## src/rtl/pe_ctrl_pkg.sv

```systemverilog
// Shared definitions for the PE wavefront start controller: state encoding,
// default counter width and the terminal wave count.
package pe_ctrl_pkg;

  localparam int unsigned CNT_WIDTH_DEFAULT = 16;

  typedef enum logic [1:0] {
    StIdle   = 2'd0,
    StActive = 2'd1,
    StDone   = 2'd2
  } state_e;

  // Last wave step: the final tile's window has closed, so every ap_start is zero there.
  function automatic logic [32:0] term_count(input logic [31:0] len, input int unsigned num_pe);
    return {1'b0, len} + 33'(num_pe) - 33'd1;
  endfunction

endpackage

```

## src/rtl/pe_start_window.sv

```systemverilog
// Per-tile start window: tile i is enabled while i <= k < i + len, gated by its mask bit.
module pe_start_window #(
  parameter int unsigned NUM_PE    = 4,
  parameter int unsigned CNT_WIDTH = 16
) (
  input  logic [CNT_WIDTH:0]   k,
  input  logic [CNT_WIDTH-1:0] len,
  input  logic [NUM_PE-1:0]    mask,
  output logic [NUM_PE-1:0]    win
);

  // One extra bit over k so that i + len never wraps.
  localparam int unsigned EW = CNT_WIDTH + 2;

  logic [EW-1:0] k_ext;
  logic [EW-1:0] len_ext;

  always_comb begin
    k_ext   = EW'(k);
    len_ext = EW'(len);
    win     = '0;
    for (int i = 0; i < NUM_PE; i++) begin
      win[i] = mask[i] && (k_ext >= EW'(i)) && (k_ext < (EW'(i) + len_ext));
    end
  end

endmodule

```

## src/rtl/pe_wave_start_ctrl.sv

```systemverilog
// Run controller that drives a staggered ap_start wavefront across a chain of PE tiles,
// with stall, abort and a one-cycle done pulse.
module pe_wave_start_ctrl
  import pe_ctrl_pkg::*;
#(
  parameter int unsigned NUM_PE    = 4,
  parameter int unsigned CNT_WIDTH = CNT_WIDTH_DEFAULT
) (
  input  logic                 clk,
  input  logic                 reset,
  input  logic                 cmd_valid,
  output logic                 cmd_ready,
  input  logic [CNT_WIDTH-1:0] cmd_len,
  input  logic [NUM_PE-1:0]    cmd_mask,
  input  logic                 stall,
  input  logic                 abort,
  output logic [NUM_PE-1:0]    ap_start,
  output logic                 busy,
  output logic                 done,
  output logic                 aborted
);

  localparam int unsigned KW = CNT_WIDTH + 1;

  state_e               state_q;
  logic [KW-1:0]        k_q;
  logic [CNT_WIDTH-1:0] len_q;
  logic [NUM_PE-1:0]    mask_q;
  logic [NUM_PE-1:0]    win;
  logic                 at_term;

  pe_start_window #(
    .NUM_PE    (NUM_PE),
    .CNT_WIDTH (CNT_WIDTH)
  ) u_window (
    .k    (k_q),
    .len  (len_q),
    .mask (mask_q),
    .win  (win)
  );

  assign at_term   = (33'(k_q) == term_count(32'(len_q), NUM_PE));
  assign cmd_ready = (state_q == StIdle);
  assign busy      = (state_q != StIdle);
  assign done      = (state_q == StDone);

  always_ff @(posedge clk or negedge reset) begin
    if (!reset) begin
      state_q  <= StIdle;
      k_q      <= '0;
      len_q    <= '0;
      mask_q   <= '0;
      ap_start <= '0;
      aborted  <= 1'b0;
    end else begin
      unique case (state_q)
        StIdle: begin
          ap_start <= '0;
          if (cmd_valid) begin
            len_q   <= cmd_len;
            mask_q  <= cmd_mask;
            k_q     <= '0;
            aborted <= 1'b0;
            state_q <= (cmd_len != '0) ? StActive : StDone;
          end
        end
        StActive: begin
          if (abort) begin
            ap_start <= '0;
            aborted  <= 1'b1;
            state_q  <= StDone;
          end else if (stall) begin
            ap_start <= '0;
          end else if (at_term) begin
            ap_start <= '0;
            state_q  <= StDone;
          end else begin
            ap_start <= win;
            k_q      <= k_q + KW'(1);
          end
        end
        StDone: begin
          ap_start <= '0;
          state_q  <= StIdle;
        end
        default: begin
          ap_start <= '0;
          state_q  <= StIdle;
        end
      endcase
    end
  end

endmodule

```

## config.mk

```make
export PLATFORM = asap7
export DESIGN_NAME = pe_wave_start_ctrl
export DESIGN_NICKNAME = d
export VERILOG_FILES = /design/src/rtl/pe_ctrl_pkg.sv /design/src/rtl/pe_start_window.sv /design/src/rtl/pe_wave_start_ctrl.sv
export SDC_FILE = /design/constraint.sdc
export NUM_CORES = 1
export LEC_CHECK = 0
export BUFFER_PORTS_ARGS = -buffer_cell BUFx2_ASAP7_75t_R
export CELL_PAD_IN_SITES_DETAIL_PLACEMENT = 0
export CELL_PAD_IN_SITES_GLOBAL_PLACEMENT = 1
export CORE_AREA = 1.2 1.2 15.2 15.4
export CORNER = TC
export CTS_CLUSTER_DIAMETER = 40
export DETAILED_ROUTE_END_ITERATION = 8
export DIE_AREA = 0 0 16.4 16.6
export PLACE_DENSITY_LB_ADDON = 0.05
export SLEW_MARGIN = 20
export SYNTH_ARGS = -nofsm -noshare
export SYNTH_HDL_FRONTEND = slang
export SYNTH_HIERARCHICAL = 1
export SYNTH_MINIMUM_KEEP_SIZE = 0
export SYNTH_SLANG_ARGS = --single-unit
export TNS_END_PERCENT = 50
```

## constraint.sdc

```tcl
# times in ps, capacitances in fF
create_clock -name clk -period 461 [get_ports clk]
set_input_delay 23.05 -clock clk [delete_from_list [all_inputs] [get_ports clk]]
set_output_delay 23.05 -clock clk [all_outputs]
set_load 1 [all_outputs]
```

After elaboration in Yosys (flattened, before gate mapping)
Index checks and enable logic that the tools add are counted.
Widths: inputs -> output; s select.
{ "totals": {"ff_bits": 44, "in_bits": 25, "output_inout_bits": 8, "elab_cells": 62} }
{ "classes": {"eq_ne": 10, "reduce_logical": 15, "mux": 18, "order_cmp": 7, "add_sub_neg": 6} }
{ "ops": {"columns": ["cell", "count"], "rows": [
  ["$mux 17", 4],
  ["$lt 17x18->1", 3],
  ["$add 2x16->17 const A", 2],
  ["$ge 17x2->1 const B", 2],
  ["$pmux 17 s2", 1],
  ["$eq 17x33->1", 1],
  ["$sub 17x1->18 const B", 1],
  ["$add 1x16->17 const A", 1],
  ["$add 16x3->17 const B", 1],
  ["$add 17x1->17 const B", 1],
  ["$ge 17x1->1 const B", 1],
  ["$lt 17x16->1", 1],
  ["$mux 4", 4],
  ["$reduce_bool 16->1", 1],
  ["$mux 2", 5],
  ["$ne 2x2->1 const B", 5],
  ["$logic_and 1x1->1", 7],
  ["$ne 3x3->1 const B", 2],
  ["$reduce_and 3->1", 2],
  ["$reduce_and 5->1", 1],
  ["$pmux 2 s2", 1],
  ["$reduce_bool 2->1", 2],
  ["$eq 2x1->1 const B", 1],
  ["$eq 2x2->1 const B", 1],
  ["4 further kinds", 5]
]} }

Depth between registers and ports, before layout
Gate-level depths: netlist (run 1).
{ "logic_depth": {"ltp_word": 7, "depth_mapped": 12, "mapped_depth_nobuf": 10} }

Cells and area by module
Netlist (run 1), hierarchy kept.
{ "modules_own_cells": {"columns": ["mod", "area_per_inst_um2", "instances", "cells_per_inst", "seq_area_each_um2"], "rows": [
  ["pe_wave_start_ctrl", 46.189, 1, 352, 16.680],
  ["pe_start_window", 39.949, 1, 375, 0.000]
]} }

Least setup slack after synthesis (run 1)
OpenSTA, ideal clock, no wires.
{ "synth_path": {"kind": "register -> register", "from": "register len_q[6]", "to": "register ap_start[2]", "setup_ps": 18.7, "path_buffers": 1, "stages_incl_launch_ff": 12, "t_arrival_ps": 420.9, "period_less_slack_ps": 439.6, "path_slack_ps": 21.4, "path_cell_list": "DFFASRHQNx1 -> INVx1 -> AND4x2 -> BUFx6f -> AND2x2 -> AND4x1 -> XNOR2x2 -> OA211x2 -> OA211x2 -> INVx1 -> OA21x2 -> AND2x2"} }
{ "synth_between": {"elab_chain_len": 7} }
{ "synth_rtl": {"columns": ["element", "line", "text"], "rows": [
  ["start, declared", "pe_wave_start_ctrl.sv:27", "logic [CNT_WIDTH-1:0] len_q;"],
  ["start signal, assigned", "pe_wave_start_ctrl.sv:60", "len_q <= cmd_len;"],
  ["$add 2x16->17", "pe_start_window.sv:23", "win[i] = mask[i] && (k_ext >= EW'(i)) && (k_ext < (EW'(i) + len_ext));"],
  ["$lt 17x18->1", "pe_start_window.sv:23", null],
  ["$logic_and 1x1->1", "pe_start_window.sv:23", null],
  ["named net win[2]", "pe_wave_start_ctrl.sv:29", "logic [NUM_PE-1:0] win;"],
  ["$mux 4", "pe_wave_start_ctrl.sv:74", "end else if (at_term) begin"],
  ["$mux 4", "pe_wave_start_ctrl.sv:72", "end else if (stall) begin"],
  ["$mux 4", "pe_wave_start_ctrl.sv:68", "if (abort) begin"],
  ["$mux 4", "pe_wave_start_ctrl.sv:56", "unique case (state_q)"],
  ["end signal, assigned", "pe_wave_start_ctrl.sv:78", "ap_start <= win;"],
  ["end, declared", "pe_wave_start_ctrl.sv:17", "output logic [NUM_PE-1:0] ap_start,"]
]} }
The timed path passes the listed nets, and every way through them passes these cells.
A chain may end at the register's enable or synchronous reset.

Worst setup path in the final report (run 1)
{ "layout_path": {"from": "register len_q[3]", "to": "register ap_start[1]"} }
{ "layout_between": {"elab_chain_len": 7} }
{ "layout_rtl": {"columns": ["element", "line"], "rows": [
  ["$add 1x16->17", "pe_start_window.sv:23"],
  ["$lt 17x18->1", "pe_start_window.sv:23"],
  ["$logic_and 1x1->1", "pe_start_window.sv:23"],
  ["named net win[1]", "pe_wave_start_ctrl.sv:29"],
  ["$mux 4", "pe_wave_start_ctrl.sv:74"],
  ["$mux 4", "pe_wave_start_ctrl.sv:72"],
  ["$mux 4", "pe_wave_start_ctrl.sv:68"],
  ["$mux 4", "pe_wave_start_ctrl.sv:56"]
]} }
The timed path passes the listed nets, and every way through them passes these cells.

==> results of run 1 <==
final cells by class:
class	count	area [sq um]	share of cell area (%)
clock buffer	8	0.831	0.860
inverter	86	3.76	3.89
timing repair buffer	105	8.54	8.84
tie	44	1.92	1.99
tap	104	3.03	3.14
sequential	44	16.7	17.3
multi-input combinational	544	61.8	64.0
metrics by stage:
step / util (%) / cells
after detailed placement: 48.1 / 907
final: 49.4 / 935
after floorplan: - / 770
after CTS: 49.1 / 930
after global placement: 48.1 / 907
after global routing: 49.4 / 935
power groups by stage:
stage          clock network, mW  logic (mW)  registers (mW)
6_report                  0.0691       0.740           0.160
5_1_grt                   0.0739       0.771           0.162
4_1_cts                   0.0702       0.734           0.159
3_5_place_dp                   0       0.730           0.162
3_3_place_gp                   0       0.726           0.161
2_1_floorplan                  0       0.617           0.160
sequential cells by signal, indices dropped and copies added, names as in the netlist:
name / count
len_q: 16
k_q: 17
state_q: 2
mask_q: 4
ap_start: 4
aborted: 1
worst register-to-register path: cells and delay by family (launching register included):
kind	cells	stage delay, ps
AO/OA/AOI/OAI	4	150
buffers and inverters	1	34
flip-flops	1	74
AND/OR/NAND/NOR	5	184
cell families after synthesis:
kind of cell             after synthesis  share of synthesized area (%)
adder cells (fa/ha/maj)                9                           1.37
AO/OA/AOI/OAI                        181                           25.2
XOR/XNOR                              79                           14.7
flip-flops                            44                           19.4
AND/OR/NAND/NOR                      275                           30.3
buffers and inverters                138                           9.00
other                                  1                         0.0508
what timing repair did:
action | in CTS | in global routing
setup buffers | 0 | 0
hold buffers | 15 | 5
endpoints found under the setup margin | 0 | 6
endpoints found under the hold margin | 15 | 5
gates resized for setup | 0 | 1
synth_stat cells, types with 18 or more instances:
library cell and number:
AND4x1 18, DFFASRHQNx1 44, XNOR2x2 56, INVx1 86, AO21x1 56, AND3x1 42
NOR2x1 21, BUFx2 46, NAND2x1 36, AND2x2 57, OR3x1 30, OA211x2 18
OR4x1 18, XOR2x2 23
worst paths after layout:
path	depth (start not counted)	end	startpoint
max reg2reg	10	ap_start[1]	len_q[3]
min reg2reg	2	aborted	aborted
min in group clk	3	len_q[8]	cmd_len[8]
min	1	mask_q[0]	reset
max	10	ap_start[1]	len_q[3]
max in group asynchronous	1	len_q[8]	reset
layer usage:
layer  part of all wire [%]  up-vias  wire length (um)
M1                        -     2738                 -
M2                       42     4122               946
M3                       50      362              1140
M4                      6.9       28               156
M5                     0.58        0                13
M6                        0        0                 0
M7                        0        -                 0
==> results.sh, run 1 <==
export IMPL_dr_total_vias=7250
export IMPL_grtUsagem3_pct=20.2
export IMPL_synth_top_area_cell="DFFASRHQNx1"
export IMPL_wl_per_cell_um=2.41
export IMPL_fillers=1073
export IMPL_syn_area_sq_um=86.1
export IMPL_p_leak_nw=80.0
export IMPL_async_flop_share_pct=100
export IMPL_htree_levels=2
export IMPL_synthTopCellsByArea="DFFASRHQNx1 (19%), XNOR2x2 (10%), AND2x2 (5.8%)"
export IMPL_synth_cell_types=44
export IMPL_drive_above_1_share_pct=39.8
export IMPL_grt_pass1_wl_mm=3.44
export IMPL_fin_crit_sh_pct=96.4
export IMPL_start_util_pct=44.0
export IMPL_clk_path_buf_depth=2
export IMPL_io_buffer_count=32
export IMPL_arrival_ps=499
export IMPL_cts_root_buffer_cell="BUFx4"
export IMPL_place_gp_congestion=0.593
export IMPL_finalWirelength_mm=2.25
export IMPL_syn_inst=727
export IMPL_mostFrequentLayoutCell="INVx1"
export IMPL_final_cell_area_sq_um=96.6
export IMPL_grt_m4_usage_pct=1.54
export IMPL_route_detailed_drc=0
export IMPL_final_antenna_net_count=0
export IMPL_status="complete, but fails checks"
export IMPL_clkSinkCount=44
export IMPL_p_switching_mw=0.447
export IMPL_reg2reg_setup_slack_ps=17
export IMPL_clk_pin_slew_worst_paths_ps=27
export IMPL_ys_seq_area_share_pct=19.4
export IMPL_cts_made_buffers=5
export IMPL_dpl_worst_slack_ps=7.73
export IMPL_worst_pin_slew_ps=213
export IMPL_fin_skew_ps=3.53
export IMPL_worstPathCellList="INVx1 -> AND4x2 -> AOI211x1 -> AO221x1 -> OR3x1 -> AO222x2 -> AND3x1 -> OR5x1 -> OA211x2 -> AND2x2"
export IMPL_overflow=0
export IMPL_period_needed_ps=444
export IMPL_layout_common_cells="INVx1 (86), AND2x2 (57), XNOR2x2 (56), AO21x1 (56), BUFx2 (54)"
export IMPL_die_h_um=16.6
export IMPL_end_kind="flip-flop"
export IMPL_grt_use_total_pct=9.82
export IMPL_area_growth_pct=12.2
export IMPL_clkLatencyLatePin_ps=59
export IMPL_rows=52
export IMPL_report_final_slew_viol_count=0
export IMPL_p_total_mw=0.969
export IMPL_ir_worst_vdd_mv=3.26
export IMPL_slowest_stage="DFFASRHQNx1"
export IMPL_drt_iter0_markers=193
export IMPL_critPathKind="reg2reg"
export IMPL_busiest_layer="M2"
export IMPL_rsz0062_at_grt="no"
export IMPL_fin_tns_setup_ps=0
export IMPL_seqPwrFrac_pct=16.5
export IMPL_diodes=0
export IMPL_avgSynthCellArea_sq_um=0.118
export IMPL_cp_required_ps=516
export IMPL_setup_viol=0
export IMPL_cp_start_kind="flip-flop"
export IMPL_crit_family="simple AND/OR/NAND/NOR gates"
export IMPL_maxClockFrequency_mhz=2250
export IMPL_max_slew_margin_pct=33.5
export IMPL_cts_tree="done"
export IMPL_p_clk_share_pct=7.1
export IMPL_viasPerCell=7.75
export IMPL_max_cap_violations=0
export IMPL_ys_seq_elements=44
export IMPL_die_x_um=16.4
export IMPL_setup_ws_ps=16.7
export IMPL_ios=33
export IMPL_power_frac_comb_pct=76.4
export IMPL_synth_main_ff_cell="DFFASRHQNx1"
export IMPL_min_path_type="in2async"
export IMPL_fin_hold_ws_ps=-2.12
export IMPL_grt_pass1_vias=6365
export IMPL_grt_max_degree=45
export IMPL_dpl_hpwl_mm=1.78
export IMPL_die_area_sq_um=272
export IMPL_failed_checks="hold timing"
export IMPL_synth_top_area_share_pct=19.4
export IMPL_fp_coreArea_sq_um=196
export IMPL_placed_cell_area_sq_um=94.1
export IMPL_swShare_pct=46.1
export IMPL_power_density_nw_per_um2=10000
export IMPL_cp_slowest_stage_delay_ps=74
export IMPL_m2_usage_pct=24.8
export IMPL_critPathBufInv=1
export IMPL_final_nets=855
export IMPL_ys_warn_count=33
export IMPL_path_max_fanout=12
export IMPL_hold_viol=1
export IMPL_first_pass_iters=4
export IMPL_p_int_mw=0.522
No activity file was read; power rests on OpenSTA's default activity.
==> run 2: changes to the inputs <==
==> constraint.sdc (replaced) <==
# times in ps, capacitances in fF
create_clock -name clk -period 580 [get_ports clk]
set_input_delay 29 -clock clk [delete_from_list [all_inputs] [get_ports clk]]
set_output_delay 29 -clock clk [all_outputs]
set_load 1 [all_outputs]
==> results.sh, run 2 (synthesis gave the netlist of run 1 again) <==
export IMPL_status="complete, no violations"
export IMPL_route_detailed_drc=0
export IMPL_p_leak_nw=72.7
export IMPL_maxClockFrequency_mhz=2060
export IMPL_period_needed_ps=485
export IMPL_crit_family="simple AND/OR/NAND/NOR gates"
export IMPL_critPathKind="reg2reg"
export IMPL_ir_worst_vdd_mv=1.75
export IMPL_fin_skew_ps=5.10
export IMPL_setup_viol=0
export IMPL_finalWirelength_mm=2.29
export IMPL_rows=52
export IMPL_cts_resized=0
export IMPL_start_util_pct=44.0
export IMPL_dpl_worst_slack_ps=95.2
export IMPL_die_h_um=16.6
export IMPL_cp_start_kind="flip-flop"
export IMPL_grt_pass1_vias=6239
export IMPL_setup_ws_ps=94.9
export IMPL_io_buffer_count=32
export IMPL_worst_pin_slew_ps=220
export IMPL_clk_path_buf_depth=2
export IMPL_multiInputGateArea_sq_um=61.7
export IMPL_die_area_sq_um=272
export IMPL_path_max_fanout=16
export IMPL_dpl_hpwl_mm=1.76
export IMPL_largest_register="k_q"
export IMPL_min_path_type="in2reg"
export IMPL_overflow=0
export IMPL_place_gp_congestion=0.578
export IMPL_wl_m3_mm=1.14
export IMPL_slowest_stage="DFFASRHQNx1"
export IMPL_max_slew_margin_pct=31.2
export IMPL_grt_pass1_wl_mm=3.44
export IMPL_seq_area_sq_um=16.7
export IMPL_critPathBufInv=1
export IMPL_fillers=1065
export IMPL_placed_cell_area_sq_um=90.7
export IMPL_report_final_slew_viol_count=0
export IMPL_end_kind="flip-flop"
export IMPL_area_growth_pct=6.87
export IMPL_fp_coreArea_sq_um=196
export IMPL_power_density_nw_per_um2=8010
export IMPL_drive_above_1_share_pct=35.9
export IMPL_wl_m2_um=958
export IMPL_grt_max_degree=45
export IMPL_largest_register_ffs=17
export IMPL_cp_slowest_stage_delay_ps=84
export IMPL_first_pass_iters=3
export IMPL_clk_pin_slew_worst_paths_ps=31
export IMPL_htree_levels=2
export IMPL_grt_use_total_pct=9.86
export IMPL_wl_m4_um=175
export IMPL_arrival_ps=544
export IMPL_mostFrequentLayoutCell="INVx1"
export IMPL_drt_iter0_markers=199
export IMPL_clkSinkCount=44
export IMPL_cts_root_buffer_cell="BUFx4"
export IMPL_final_cell_area_sq_um=92.1
export IMPL_wl_per_cell_um=2.58
export IMPL_max_cap_violations=0
export IMPL_hold_viol=0
export IMPL_clkLatencyLatePin_ps=60
export IMPL_diodes=0
export IMPL_cp_required_ps=639
export IMPL_cts_made_buffers=5
export IMPL_fin_tns_setup_ps=0
export IMPL_final_nets=805
export IMPL_worstPathCellList="INVx1 -> AND4x1 -> NAND2x1 -> XNOR2x2 -> OR3x1 -> AO222x2 -> AND3x1 -> OR5x1 -> OA211x2 -> AND2x2"
export IMPL_dr_total_vias=7145
export IMPL_cts_tree="done"
export IMPL_viasPerCell=8.07
export IMPL_fin_crit_sh_pct=83.6
export IMPL_rsz0062_at_grt="no"
export IMPL_reg_largest_list="k_q (17), len_q (16)"
export IMPL_layout_common_cells="INVx1 (86), AND2x2 (57), XNOR2x2 (56), AO21x1 (56)"
export IMPL_final_antenna_net_count=0
export IMPL_die_x_um=16.4
export IMPL_ios=33
## run 2: worst reg2reg max path, stage by stage (launching register included)
cell and delay, ps:
DFFASRHQNx1 84, INVx1 71, AND4x1 78, NAND2x1 32
XNOR2x2 34, OR3x1 29, AO222x2 41, AND3x1 17
OR5x1 43, OA211x2 36, AND2x2 21
## run 2: routing by layer
metal / vias to the layer above / part of all wire [%] / track usage [%]
M5: 0 / 0.48 / 0.663
M4: 18 / 7.7 / 1.59
M7: - / 0 / 0
M2: 4101 / 42 / 24.8
M1: 2638 / - / -
M6: 0 / 0 / 0
M3: 388 / 50 / 20.4
## run 2: per-stage QoR
stage	utilization [%]	hold slack [ps]	cells	power (mW)
2_1_floorplan	-	7.84	770	0.618
3_3_place_gp	46.4	57.6	869	0.678
3_5_place_dp	46.4	57.9	869	0.680
4_1_cts	46.9	0.434	880	0.734
5_1_grt	47.1	1.49	885	0.765
6_report	47.1	3.16	885	0.738
## run 2: path summary, 6_finish.rpt
kind / start / to / slack (ps) / cells after the start
setup / recovery: len_q[1] / ap_start[1] / 95 / 10
setup reg to reg: len_q[1] / ap_start[1] / 95 / 10
min in group asynchronous: reset / ap_start[3] / 5 / 1
hold reg to reg: aborted / aborted / 68 / 2
hold / removal: cmd_len[15] / len_q[15] / 3 / 3
max in group asynchronous: reset / len_q[5] / 526 / 1
## run 2: report_power, final
group | internal, mW | switching [mW]
sequential | 0.103 | 0.0349
combinational | 0.262 | 0.284
clock | 0.0194 | 0.0341
total | 0.385 | 0.353
## run 2: cell type report
type	instances	area share, %
timing repair buffer	55	4.59
tie	44	2.09
clock buffer	6	0.634
clock inverter	2	0.206
multi-input combinational	544	67.0
tap	104	3.29
inverter	86	4.09
sequential	44	18.1
## run 2: repair_timing
| item | in CTS | in global routing |
|---|---|---|
| hold endpoints to repair | 3 | 5 |
| hold buffers | 3 | 5 |
| setup buffers | 0 | 0 |
==> run 3: changes to the inputs <==
==> constraint.sdc (replaced) <==
# times in ps, capacitances in fF
create_clock -name clk -period 490 [get_ports clk]
set_input_delay 24.5 -clock clk [delete_from_list [all_inputs] [get_ports clk]]
set_output_delay 24.5 -clock clk [all_outputs]
set_load 1 [all_outputs]
==> results.sh, run 3 (synthesis gave the netlist of run 1 again) <==
export IMPL_cts_resized=0
export IMPL_largest_register_ffs=17
export IMPL_viasPerCell=7.82
export IMPL_arrival_ps=502
export IMPL_drive_above_1_share_pct=38.1
export IMPL_maxClockFrequency_mhz=2180
export IMPL_end_kind="flip-flop"
export IMPL_report_final_slew_viol_count=0
export IMPL_min_path_type="in2async"
export IMPL_hold_buffers=5
export IMPL_fin_skew_ps=3.54
export IMPL_route_detailed_drc=0
export IMPL_cp_required_ps=533
export IMPL_status="complete, but fails checks"
export IMPL_finalWirelength_mm=2.28
export IMPL_fin_hold_ws_ps=-3.73
export IMPL_max_cap_violations=0
export IMPL_grt_use_total_pct=9.87
export IMPL_max_slew_margin_pct=31.4
export IMPL_cts_made_buffers=5
export IMPL_cts_root_buffer_cell="BUFx4"
export IMPL_period_needed_ps=459
export IMPL_hold_viol=3
export IMPL_r2r_end="k_q[13]"
export IMPL_rsz0062_at_grt="no"
export IMPL_fin_crit_sh_pct=93.7
export IMPL_dpl_worst_slack_ps=40.7
export IMPL_io_buffer_count=32
export IMPL_drt_iter0_markers=194
export IMPL_grt_max_degree=45
export IMPL_place_gp_congestion=0.601
export IMPL_final_nets=834
export IMPL_path_max_fanout=13
export IMPL_ff2ff_path_depth=8
export IMPL_first_pass_iters=4
export IMPL_reg_largest_list="k_q (17), len_q (16)"
export IMPL_cp_start_kind="flip-flop"
export IMPL_setup_viol=0
export IMPL_r2r_start="len_q[10]"
export IMPL_layout_common_cells="INVx1 (86), AND2x2 (57), XNOR2x2 (56), AO21x1 (56)"
export IMPL_rows=52
export IMPL_grt_m4_usage_pct=1.80
export IMPL_final_antenna_net_count=0
export IMPL_diodes=0
export IMPL_die_area_sq_um=272
export IMPL_largest_register="k_q"
export IMPL_failed_checks="hold timing"
export IMPL_clkSinkCount=44
export IMPL_fillers=1143
export IMPL_htree_levels=2
export IMPL_cts_tree="done"
export IMPL_stdcell_count=914
export IMPL_dr_total_vias=7148
export IMPL_ios=33
export IMPL_mostFrequentLayoutCell="INVx1"
export IMPL_clk_pin_slew_worst_paths_ps=27
export IMPL_clkLatencyLatePin_ps=58
export IMPL_wl_per_cell_um=2.49
export IMPL_grt_pass1_wl_mm=3.46
export IMPL_ir_worst_vdd_mv=2.57
export IMPL_dp_cells=895
export IMPL_critPathKind="reg2reg"
export IMPL_m2_usage_pct=24.0
export IMPL_area_growth_pct=9.94
export IMPL_overflow=0
export IMPL_setup_ws_ps=30.9
export IMPL_cts_setup_buffers=0
export IMPL_reg2reg_setup_slack_ps=31
export IMPL_fp_coreArea_sq_um=196
export IMPL_grt_pass1_vias=6359
export IMPL_worst_pin_slew_ps=220
export IMPL_dpl_hpwl_mm=1.80
export IMPL_die_x_um=16.4
export IMPL_power_density_nw_per_um2=9500
export IMPL_clk_path_buf_depth=2
export IMPL_die_h_um=16.6
export IMPL_p_leak_nw=77.2
export IMPL_busiest_layer="M2"
export IMPL_fin_tns_setup_ps=0
export IMPL_grtUsagem3_pct=20.9
export IMPL_start_util_pct=44.0
run 3: cell types whose count changed in the layout (fill, tap and decap cells not counted), sizes merged:
| cell | before | now |
|---|---|---|
| BUF | 61 | 91 |
| INV | 88 | 87 |
run 3: per-stage QoR:
stage	cell area [sq um]	util (%)	power [mW]
2_1_floorplan	88.0	-	0.731
3_3_place_gp	93.0	47.6	0.826
3_5_place_dp	93.0	47.6	0.830
4_1_cts	94.3	48.2	0.897
5_1_grt	94.7	48.4	0.936
6_report	94.7	48.4	0.899
run 3: how the worst max path moves through the flow:
stage,start,to,depth (start not counted)
after floorplan,len_q[6],ap_start[2],11
after global routing,len_q[10],k_q[13],8
after global placement,len_q[10],k_q[13],8
final,len_q[10],k_q[13],8
after CTS,len_q[10],k_q[13],8
after detailed placement,len_q[10],k_q[13],8
run 3: final cells by class:
| class | instances | area, sq um | share of cell area (%) |
|---|---|---|---|
| clock buffers | 7 | 0.787 | 0.831 |
| clock inverters | 1 | 0.0729 | 0.0770 |
| inverters | 86 | 3.76 | 3.97 |
| multi-input cells | 544 | 61.7 | 65.1 |
| flip-flops and latches | 44 | 16.7 | 17.6 |
| well taps | 104 | 3.03 | 3.20 |
| tie cells | 44 | 1.92 | 2.03 |
| repair buffers | 84 | 6.78 | 7.16 |
run 3: per-layer routing:
| metal | wire length, um | vias up | share of wire [%] |
|---|---|---|---|
| M6 | 0 | 0 | 0 |
| M5 | 15 | 0 | 0.66 |
| M4 | 173 | 22 | 7.6 |
| M1 | - | 2696 | - |
| M3 | 1170 | 360 | 52 |
| M7 | 0 | - | 0 |
| M2 | 913 | 4070 | 40 |
run 3: worst max-delay path, stage by stage, from the launching register on:
cell and delay, ps:
DFFASRHQNx1 79, OR5x1 57, OR3x1 40, OR5x1 52, XNOR2x2 37, AND3x1 26, AND5x1 78, OA31x2 48
AO211x2 23
run 3: report_power, final:
group / internal, mW / switching, mW
Combinational: 0.331 / 0.349
Clock: 0.0299 / 0.0365
Sequential: 0.122 / 0.0313
